### config.mk
export PLATFORM = asap7
export DESIGN_NAME = mx11_regbank
export DESIGN_NICKNAME = d
export VERILOG_FILES = /design/src/rtl/mx11_regbank.sv
export SDC_FILE = /design/constraint.sdc
export NUM_CORES = 1
export LEC_CHECK = 0
export ABC_CLOCK_PERIOD_IN_PS = 460
export BUFFER_PORTS_ARGS = -buffer_cell BUFx4_ASAP7_75t_R
export CAP_MARGIN = 5
export CORE_MARGIN = 1
export CORE_UTILIZATION = 35
export CORNER = TC
export DETAILED_ROUTE_END_ITERATION = 12
export SLEW_MARGIN = 20
export SYNTH_ARGS = -nofsm -noshare
export SYNTH_HDL_FRONTEND = slang
export SYNTH_SLANG_ARGS = --single-unit
### constraint.sdc
# times in ps, capacitances in fF
create_clock -name clk -period 460 [get_ports clk]
set_input_delay 92 -clock clk [delete_from_list [all_inputs] [get_ports clk]]
set_output_delay 92 -clock clk [all_outputs]
set_load 0.5 [all_outputs]
### src/rtl/mx11_regbank.sv
// mx11_regbank: 16 x 8-bit register bank with an execution-unit write port
// and a fetch write port, arbitrated with a starvation limit on fetch.
module mx11_regbank #(
  parameter int STARVE_LIMIT = 4
) (
  input  logic             clk,
  input  logic             rst,
  output logic [15:0][7:0] reg_line,
  input  logic [15:0][7:0] data_line,
  input  logic [7:0]       load_addr,
  input  logic             wr_valid,
  output logic             wr_ready,
  input  logic [7:0]       fetch_data,
  input  logic [3:0]       fetch_dst,
  input  logic             fetch_valid,
  output logic             fetch_ready,
  output logic             bad_addr
);

  localparam logic [3:0] LIM = 4'(STARVE_LIMIT);

  logic [3:0] sc;
  logic       starve;
  logic       wr_acc;
  logic       fetch_acc;
  logic [3:0] prefix;
  logic [3:0] dst;
  logic       wr_reg;
  logic       wr_bad;

  assign prefix = load_addr[7:4];
  assign dst    = load_addr[3:0];
  assign starve = (sc == LIM);

  assign wr_ready    = !rst && !(fetch_valid && starve);
  assign fetch_ready = !rst && (!wr_valid || starve);

  // The two ready terms are mutually exclusive when both sides request.
  assign wr_acc    = wr_valid && wr_ready;
  assign fetch_acc = fetch_valid && fetch_ready;

  always_comb begin
    wr_reg = 1'b0;
    wr_bad = 1'b0;
    unique case (1'b1)
      (prefix == 4'h1): wr_reg = 1'b1;
      (prefix == 4'h0): wr_reg = (dst == 4'd7);
      default:          wr_bad = 1'b1;
    endcase
  end

  always_ff @(posedge clk) begin
    if (rst) begin
      reg_line <= '0;
      sc       <= '0;
      bad_addr <= 1'b0;
    end else begin
      if (fetch_acc) begin
        reg_line[fetch_dst] <= fetch_data;
      end else if (wr_acc && wr_reg) begin
        reg_line[dst] <= data_line[dst];
      end
      if (wr_acc && wr_bad) begin
        bad_addr <= 1'b1;
      end
      // A pending, unaccepted fetch counts up and saturates at the limit.
      if (!fetch_valid || fetch_acc) begin
        sc <= '0;
      end else if (!starve) begin
        sc <= sc + 4'd1;
      end
    end
  end

endmodule

* Yosys cells after proc, flatten, opt, wreduce, memory -nomap -nowiden
Cells that the tools add are included.
** Storage, ports and cells
- Register bits :: 133
- Input port bits :: 152
- Output and inout bits :: 131
- Word-level logic and storage cells :: 57
** Cells by class
- Add/subtract/negate cells :: 1
- Order comparisons :: 4
- Equal/unequal tests :: 3
- Multiplexer cells :: 12
- Reductions and logical operators :: 19
** Operators by type and width (count)
- $bwmux 128 :: 2
- $mux 128 :: 2
- $demux 8 s4 :: 2
- $bmux 8 s4 :: 1
- $mux 8 :: 3
- $lt 4x5->1 const B :: 2
- $logic_and 1x1->1 :: 9
- $eq 4x3->1 const B :: 2
- $ge 4x1->1 const B :: 2
- $add 4x1->4 const B :: 1
- $eq 4x1->1 const B :: 1
- $logic_not 1->1 :: 4
- $logic_not 4->1 :: 1
- $reduce_or 2->1 :: 2
- $logic_or 1x1->1 :: 2
- $pmux 1 s2 :: 1
- $reduce_bool 2->1 :: 1
- $mux 1 :: 1

* Depth between registers and ports, before layout
Gate-level depths: netlist of run 1.
- Depth after elaboration :: 8
- Depth in mapped cells :: 10
- Mapped depth without buffers :: 6

* Least setup slack after synthesis of run 1
No wires, ideal clock.
- Path kind :: input port to flip-flop
- From :: in load_addr[1]
- To :: reg reg_line[101] (netlist name)
- Setup time :: 20.2 ps
- Arrival time :: 341.8 ps
- Required time :: 439.8 ps
- Setup slack :: 98.1 ps
- Stages on the path :: 9
- Path buffers :: 3
- Cells stage by stage :: BUFx6f BUFx2 NAND2x1 OA211x2 OA33x2 NAND2x2 BUFx2 AO221x1 AND3x2
** On the way
- Longest elaborated chain between the ends :: 7
- Elaborated cells between the ends (all ways) :: 14
** Ends and longest elaborated chain
- from (decl) :: line 10 : input logic [7:0] load_addr,
- $lt 4x5->1 (not written as such) / $ge 4x1->1 (equally long branches) :: line 61 : reg_line[dst] <= data_line[dst];
- $logic_and 1x1->1 (not written as such) :: line 61
- $mux 8 (not written as such) :: line 61
- $demux 8 s4 :: line 61
- $bwmux 128 :: line 61
- $mux 128 :: line 60 : end else if (wr_acc && wr_reg) begin
- $mux 128 :: line 58 : if (fetch_acc) begin
- to (signal, indexed assignment) :: line 59 : reg_line[fetch_dst] <= fetch_data;
- to (signal, indexed assignment) :: line 61
- to (decl) :: line 8 : output logic [15:0][7:0] reg_line,
Parallel ways exist; a longest one is shown, timed or not. The select of a mux whose other input is x is not followed.
A chain may end at the register's enable or synchronous reset.

* Worst setup path after layout of run 1
- From :: reg sc[0]
- To :: out fetch_ready
** On the way
- Longest elaborated chain between the ends :: 3
** Ends and longest elaborated chain
- from (decl) :: line 22 : logic [3:0] sc;
- from (signal assigned) :: line 70 : sc <= sc + 4'd1;
- $eq 4x3->1 :: line 33 : assign starve = (sc == LIM);
- $logic_or 1x1->1 :: line 36 : assign fetch_ready = !rst && (!wr_valid || starve);
- $logic_and 1x1->1 :: line 36
- to (decl) :: line 16 : output logic fetch_ready,
No other way between the ends.

==> results of run 1 <==
==> state kept, by name, indices dropped and copies added (netlist names) <==
signal,cells
bad_addr,1
reg_line,128
sc,4
==> final cells by class <==
| cell class | count | share of cell area |
|---|---|---|
| Clock buffer | 26 | 0.0296 |
| Inverter | 207 | 0.0569 |
| Clock inverter | 5 | 0.00264 |
| Sequential cell | 133 | 0.242 |
| Multi-Input combinational cell | 676 | 0.451 |
| Timing Repair Buffer | 294 | 0.192 |
| Tap cell | 140 | 0.0255 |
==> metal layers <==
metal	vias up	GRT usage
M1	4360	-
M5	2	0.0348
M6	0	0
M7	-	0
M2	6018	0.229
M3	932	0.198
M4	193	0.0496
==> Yosys cell counts, types with 19 or more instances <==
master | number | share of area
INVx1 | 206 | 0.070
NAND2x1 | 200 | 0.14
DFFHQNx1 | 133 | 0.30
AND3x1 | 104 | 0.071
AO221x1 | 104 | 0.12
OA211x2 | 88 | 0.080
BUFx2 | 60 | 0.034
AO32x1 | 24 | 0.022
OR3x1 | 21 | 0.014
AND3x2 | 20 | 0.016
BUFx3 | 19 | 0.013
==> cell families (layout without fill, tap and decap cells) <==
family                    after synthesis  after routing  share of synthesized area
buffers and inverters                 302            532                      0.136
DFF                                   133            133                      0.302
xor gates and xnor gates                2              2                    0.00250
AOI/OAI and AO/OA                     270            270                      0.275
and+or+nand+nor                       404            404                      0.285
==> per-stage QoR <==
| stage | area [um^2] | total power, mW | hold WS (ps) |
|---|---|---|---|
| CTS | 160 | 0.859 | 25.0 |
| detailed placement | 154 | 0.513 | 53.7 |
| finish | 160 | 0.858 | 29.3 |
| floorplan | 128 | 0.458 | 51.7 |
| global route | 160 | 0.876 | 26.8 |
| global placement | 154 | 0.513 | 54.1 |
==> worst paths after layout <==
path	start	endpoint	slack (ps)	cells past startpoint
worst min register to register	bad_addr	bad_addr	54	1
worst max register to register	sc[0]	reg_line[23]	72	6
worst max-delay path	sc[0]	fetch_ready	45	5
worst min-delay path	rst	bad_addr	29	2
==> power by group through the flow <==
stage	combinational, mW	clock [mW]	sequential (mW)
2_1_floorplan	0.0958	0	0.362
4_1_cts	0.151	0.356	0.352
3_5_place_dp	0.150	0	0.363
6_report	0.152	0.354	0.352
3_3_place_gp	0.150	0	0.363
5_1_grt	0.159	0.366	0.352
==> cell usage in the layout (no fill, tap or decap), types with 6 or more instances in the layout <==
master	synthesis	final
AO32x1	24	24
OR4x1	15	15
INVx1	206	205
NAND2x1	200	200
OR3x1	21	21
NAND2x2	9	9
AND2x2	12	12
NOR2x1	6	6
OA211x2	88	88
OA33x2	16	16
BUFx4	0	283
AND4x1	12	12
AND3x2	20	20
AO221x1	104	104
AND3x1	104	104
BUFx3	19	7
DFFHQNx1	133	133
AO22x2	13	13
AO21x1	16	16
BUFx10	0	18
==> impl_results.md, run 1 <==
* CTS max path bufs at 2
* Post-CTS Resized at 0
* Crit Path Max Fanout at 26
* Comb pwr share at 0.178
* Syn_area_per_cell at between 0.1 and 0.15 um^2
* WL final at roughly 4000 um
* Post-synthesis sequential area ratio at 0.302
* Dpl ws at 14.2 ps
* P&R area growth vs syn at 24.6%
* Worst IR Drop VDD at 0.00223 V
* Synthesis-stage register bit count at roughly 130
* Final setup margin at 45.0 ps
* Crit path largest cell delay at about 73 ps
* Root Driver: BUFx4
* Power per cell area at ~5400 mW/mm^2
* Detailed Routing Iterations Pass 1 at 6
* Routability cong. at roughly 0.57
* First-pass GRT wire length at 5860 um
* Total CTS buffers at 17
* Internal power at between 0.6 and 0.7 mW
* Largest net degree at the start of global routing at between 100 and 150
* Outcome: completed
* Setup CP Type: flop to output port
* Final-layout fill cell count at just under 2,000
* Final slew viol count at 0
* Cells after Synth at about 1,100
* Buf/Inv on CP at 2
* Rel. slew slack at 0.535
* Die area at approximately 450 um^2
* Endpoints failing setup at 0
* PortBufs at 282
* Final Instance Count excl. Fillers at roughly 1,500
* Initial core utilization at 0.355
* Netlist cell types at 30
* DRC at 0
* Reg area at between 30 and 40 um^2
* # IOs at about 280
* Worst-path cell chain: AND2x2 > AO31x2 > BUFx3 > AND2x2 > BUFx4
* Uppermost layer routed: M6
* Switching Power at approximately 0.22 mW
* Die Y at between 20 and 25 um
* Max Cap Viol at 0
* Least-Margin Pin Slew at 149 ps
* N_diodes at 0
* Delay-heaviest family, CP: flip-flops
* Post-CTS Setup Bufs at 0
* Seq pwr share at 0.410
* Final Hold Viols at 0
* CTS tree: done
* Final net count at 1,481
* RSZ-0062 raised after global routing: false
* Worst Clk Skew at 7.07 ps
* Hold Path Class: primary input to flop
* Mapped Area at 128 um^2
* TNS Setup at 0 ps
* Yosys warning count at 1
* ANT nets after route at 0
* WP data required at 368 ps
* Post-Place Cells at ~1,400
* WL M2 at ~1400 um
* Fin crit share at 0.902
* Total track usage at 0.104
* Sink Count at 133
* GRT overflow at 0
* Worst-skew pair later-pin latency at 87 ps
* Avg WL per Cell at 2.68 um
* Multi-input logic area at between 70 and 80 um^2
* DR WL M3 at 1820 um
* Via density per instance at between 7 and 8
* Worst-path clk slew at between 15 and 20 ps
* Switching share of power at 0.261
* Die width at 21.2 um
* Share of post-route cells with drive strength above 1 at 0.368
* Clk pwr share at 0.412
* Post-synthesis net count at around 1,300
* Slowest-stage cell, CP: DFFHQNx1
* Leakage at about 160 nW
* Initial DRC Count at 540
* Share of synthesized registers carrying an async set or reset at 0
* Setup crit start kind: flop
* Number of cell rows at 70
* Crit. End Element: output port
* Core Util, Final at 0.443
* Max Fclk at ~2400 MHz
* Overall via count from detail_route at between 10,000 and 15,000
* Core Area at ~360 um^2
* WL M4 at between 500 and 600 um
* Vias in the first global route at 10,300
* Most used DFF post-synth: DFFHQNx1
* Hold_buf cts at 0
* CTS H-tree lvls at 4
* Worst Path Arrival at around 320 ps
* Final Critical Period at 415 ps
* Top cell by count, worst path: AND2x2
* Dpl hpwl at 2820 um
(Power assumes the default switching activity.)
==> run 2: changes to the inputs <==
--- a/config.mk
+++ b/config.mk
@@ -6,12 +6,13 @@
 export NUM_CORES = 1
 export LEC_CHECK = 0
 export ABC_CLOCK_PERIOD_IN_PS = 460
-export BUFFER_PORTS_ARGS = -buffer_cell BUFx4_ASAP7_75t_R
+export BUFFER_PORTS_ARGS = -buffer_cell BUFx2_ASAP7_75t_R
 export CAP_MARGIN = 5
 export CORE_MARGIN = 1
-export CORE_UTILIZATION = 35
+export CORE_UTILIZATION = 45
 export CORNER = TC
 export DETAILED_ROUTE_END_ITERATION = 12
+export PLACE_DENSITY = 0.71
 export SLEW_MARGIN = 20
 export SYNTH_ARGS = -nofsm -noshare
 export SYNTH_HDL_FRONTEND = slang
==> impl_results.md, run 2 (synthesized netlist as in run 1, its figures left out) <==
* Hold_buf cts at 0
* TNS Setup at 0 ps
* Setup crit start kind: flop
* Internal power at 0.640 mW
* Reg2reg setup slack at 76 ps
* First-pass GRT wire length at about 5400 um
* Post-CTS Setup Bufs at 0
* Hold Path Class: primary input to flop
* Leakage at between 100 and 150 nW
* CTS max path bufs at 2
* Root Driver: BUFx4
* Delay-heaviest family, CP: flip-flops
* PortBufs at 282
* Final-layout fill cell count at between 1,500 and 2,000
* Final Critical Period at 405 ps
* Fin crit share at 0.881
* Most frequent cells in the layout: 281 x BUFx2, 205 x INVx1, 200 x NAND2x1
* Top reg by flops: reg_line
* Worst Reg-to-Reg Cells at 6
* Outcome: completed
* CTS H-tree lvls at 4
* GRT overflow at 0
* Biggest regs: reg_line: 128 flops, sc: 4 flops, bad_addr: 1 flops
* Routability cong. at a little under 0.6
* Crit Path Max Fanout at 26
* Vias in the first global route at 10,200
* Worst-skew pair later-pin latency at roughly 85 ps
* Comb pwr share at 0.155
* Crit. End Element: output port
* Buf/Inv on CP at 2
* Rel. slew slack at 0.582
* Clk pwr share at 0.440
* Initial core utilization at 0.455
* Via density per instance at a little under 8
* Hold Crit Depth at 2
* Largest net degree at the start of global routing at 130
* Post-CTS Resized at 0
* WP data required at 368 ps
* Power per cell area at approximately 5700 mW/mm^2
* Total CTS buffers at 17
* CTS tree: done
* Global route hottest layer: M2
* Endpoints failing setup at 0
* Die Y at 18.9 um
* Initial DRC Count at around 530
* Die width at around 19 um
* FF-to-FF Start: sc[0]
* Final Hold Viols at 0
* Share of post-route cells with drive strength above 1 at 0.368
* R2R Path End: reg_line[76]
* Slowest-stage cell, CP: DFFHQNx1
* Grt M3 use at 0.230
* DRC at 0
* # IOs at 283
* Total power at between 0.8 and 0.9 mW
* Seq pwr share at 0.405
* WL final at 3590 um
* Detailed Routing Iterations Pass 1 at 7
* Number of cell rows at 62
* Die area at about 360 um^2
* Avg WL per Cell at roughly 2.4 um
* Least-Margin Pin Slew at approximately 130 ps
* Top cell by count, worst path: AND2x2
* Worst Path Arrival at between 300 and 400 ps
* Crit path largest cell delay at 73 ps
* Worst-path clk slew at about 16 ps
* Hold EP: bad_addr
* ANT nets after route at 0
* Hold Startpoint: rst
* Most common cell after layout, fill and taps aside: BUFx2
* N_diodes at 0
* M2 GRT Util at 0.256
* Final net count at 1,481
* Dpl hpwl at between 2000 and 3000 um
* Total track usage at 0.117
* Final slew viol count at 0
* Switching share of power at 0.263
* Max Cap Viol at 0
* P&R area growth vs syn at 18.1%
* Worst Clk Skew at ~5.6 ps
* Sink Count at between 100 and 150
* Max reg flops at roughly 130
* Max Fclk at approximately 2500 MHz
* Worst-path cell chain: AND2x2 > AO31x2 > BUFx3 > AND2x2 > BUFx2
* Setup CP Type: flop to output port
* Overall via count from detail_route at between 10,000 and 15,000
* Core Area at ~280 um^2
* M4 Track Usage GR at 0.0489
* Switching Power at roughly 0.23 mW
* CP Launch Point: sc[0]
* RSZ-0062 raised after global routing: false
* Worst IR Drop VDD at 0.00230 V
==> run 2: worst reg2reg max path, stage delays in order (launching register included) <==
cell and delay [ps]:
DFFHQNx1 73, AND2x2 36, AND4x1 25, OR5x1 88, AO22x1 87, NAND2x1 28, OA211x2 30
==> run 2: final cells by class <==
class / instances / area [um^2] / share of cell area
sequential: 133 / 38.8 / 0.256
clock inverter: 8 / 0.671 / 0.00442
multi-input combinational: 676 / 72.2 / 0.476
tap: 124 / 3.62 / 0.0239
inverter: 207 / 9.10 / 0.0600
clock buffer: 23 / 4.97 / 0.0328
timing repair buffer: 294 / 22.3 / 0.147
==> run 2: worst max-delay path by stage <==
| stage | cells after the start | endpoint | slack (ps) |
|---|---|---|---|
| floorplan | 9 | reg_line[101] | 98 |
| global placement | 7 | reg_line[84] | 21 |
| detailed placement | 7 | reg_line[107] | 17 |
| CTS | 5 | fetch_ready | 57 |
| global route | 5 | fetch_ready | 44 |
| finish | 5 | fetch_ready | 55 |
==> run 2: power by group through the flow <==
stage / Combinational, mW / Sequential [mW] / Clock (mW)
finish: 0.135 / 0.352 / 0.382
global route: 0.140 / 0.352 / 0.393
CTS: 0.132 / 0.352 / 0.381
detailed placement: 0.132 / 0.363 / 0
global placement: 0.131 / 0.363 / 0
floorplan: 0.0958 / 0.362 / 0
==> run 2: layer usage <==
metal / part of all wire / routed length (um) / vias up
M7: 0 / 0 / -
M6: 0 / 0 / 0
M5: 0.049 / 175 / 2
M4: 0.14 / 496 / 193
M3: 0.47 / 1690 / 1050
M2: 0.34 / 1230 / 5906
M1: - / - / 4360
==> run 2: per-stage QoR <==
stage | utilization | instance area (um^2) | setup WS, ps | instances | hold WS, ps
5_1_grt | 0.537 | 152 | 43.6 | 1465 | 30.5
2_1_floorplan | - | 128 | 98.1 | 1111 | 51.7
3_5_place_dp | 0.516 | 146 | 17.3 | 1433 | 54.4
6_report | 0.537 | 152 | 54.8 | 1465 | 32.3
4_1_cts | 0.536 | 151 | 57.1 | 1464 | 31.2
3_3_place_gp | 0.516 | 146 | 20.6 | 1433 | 53.6
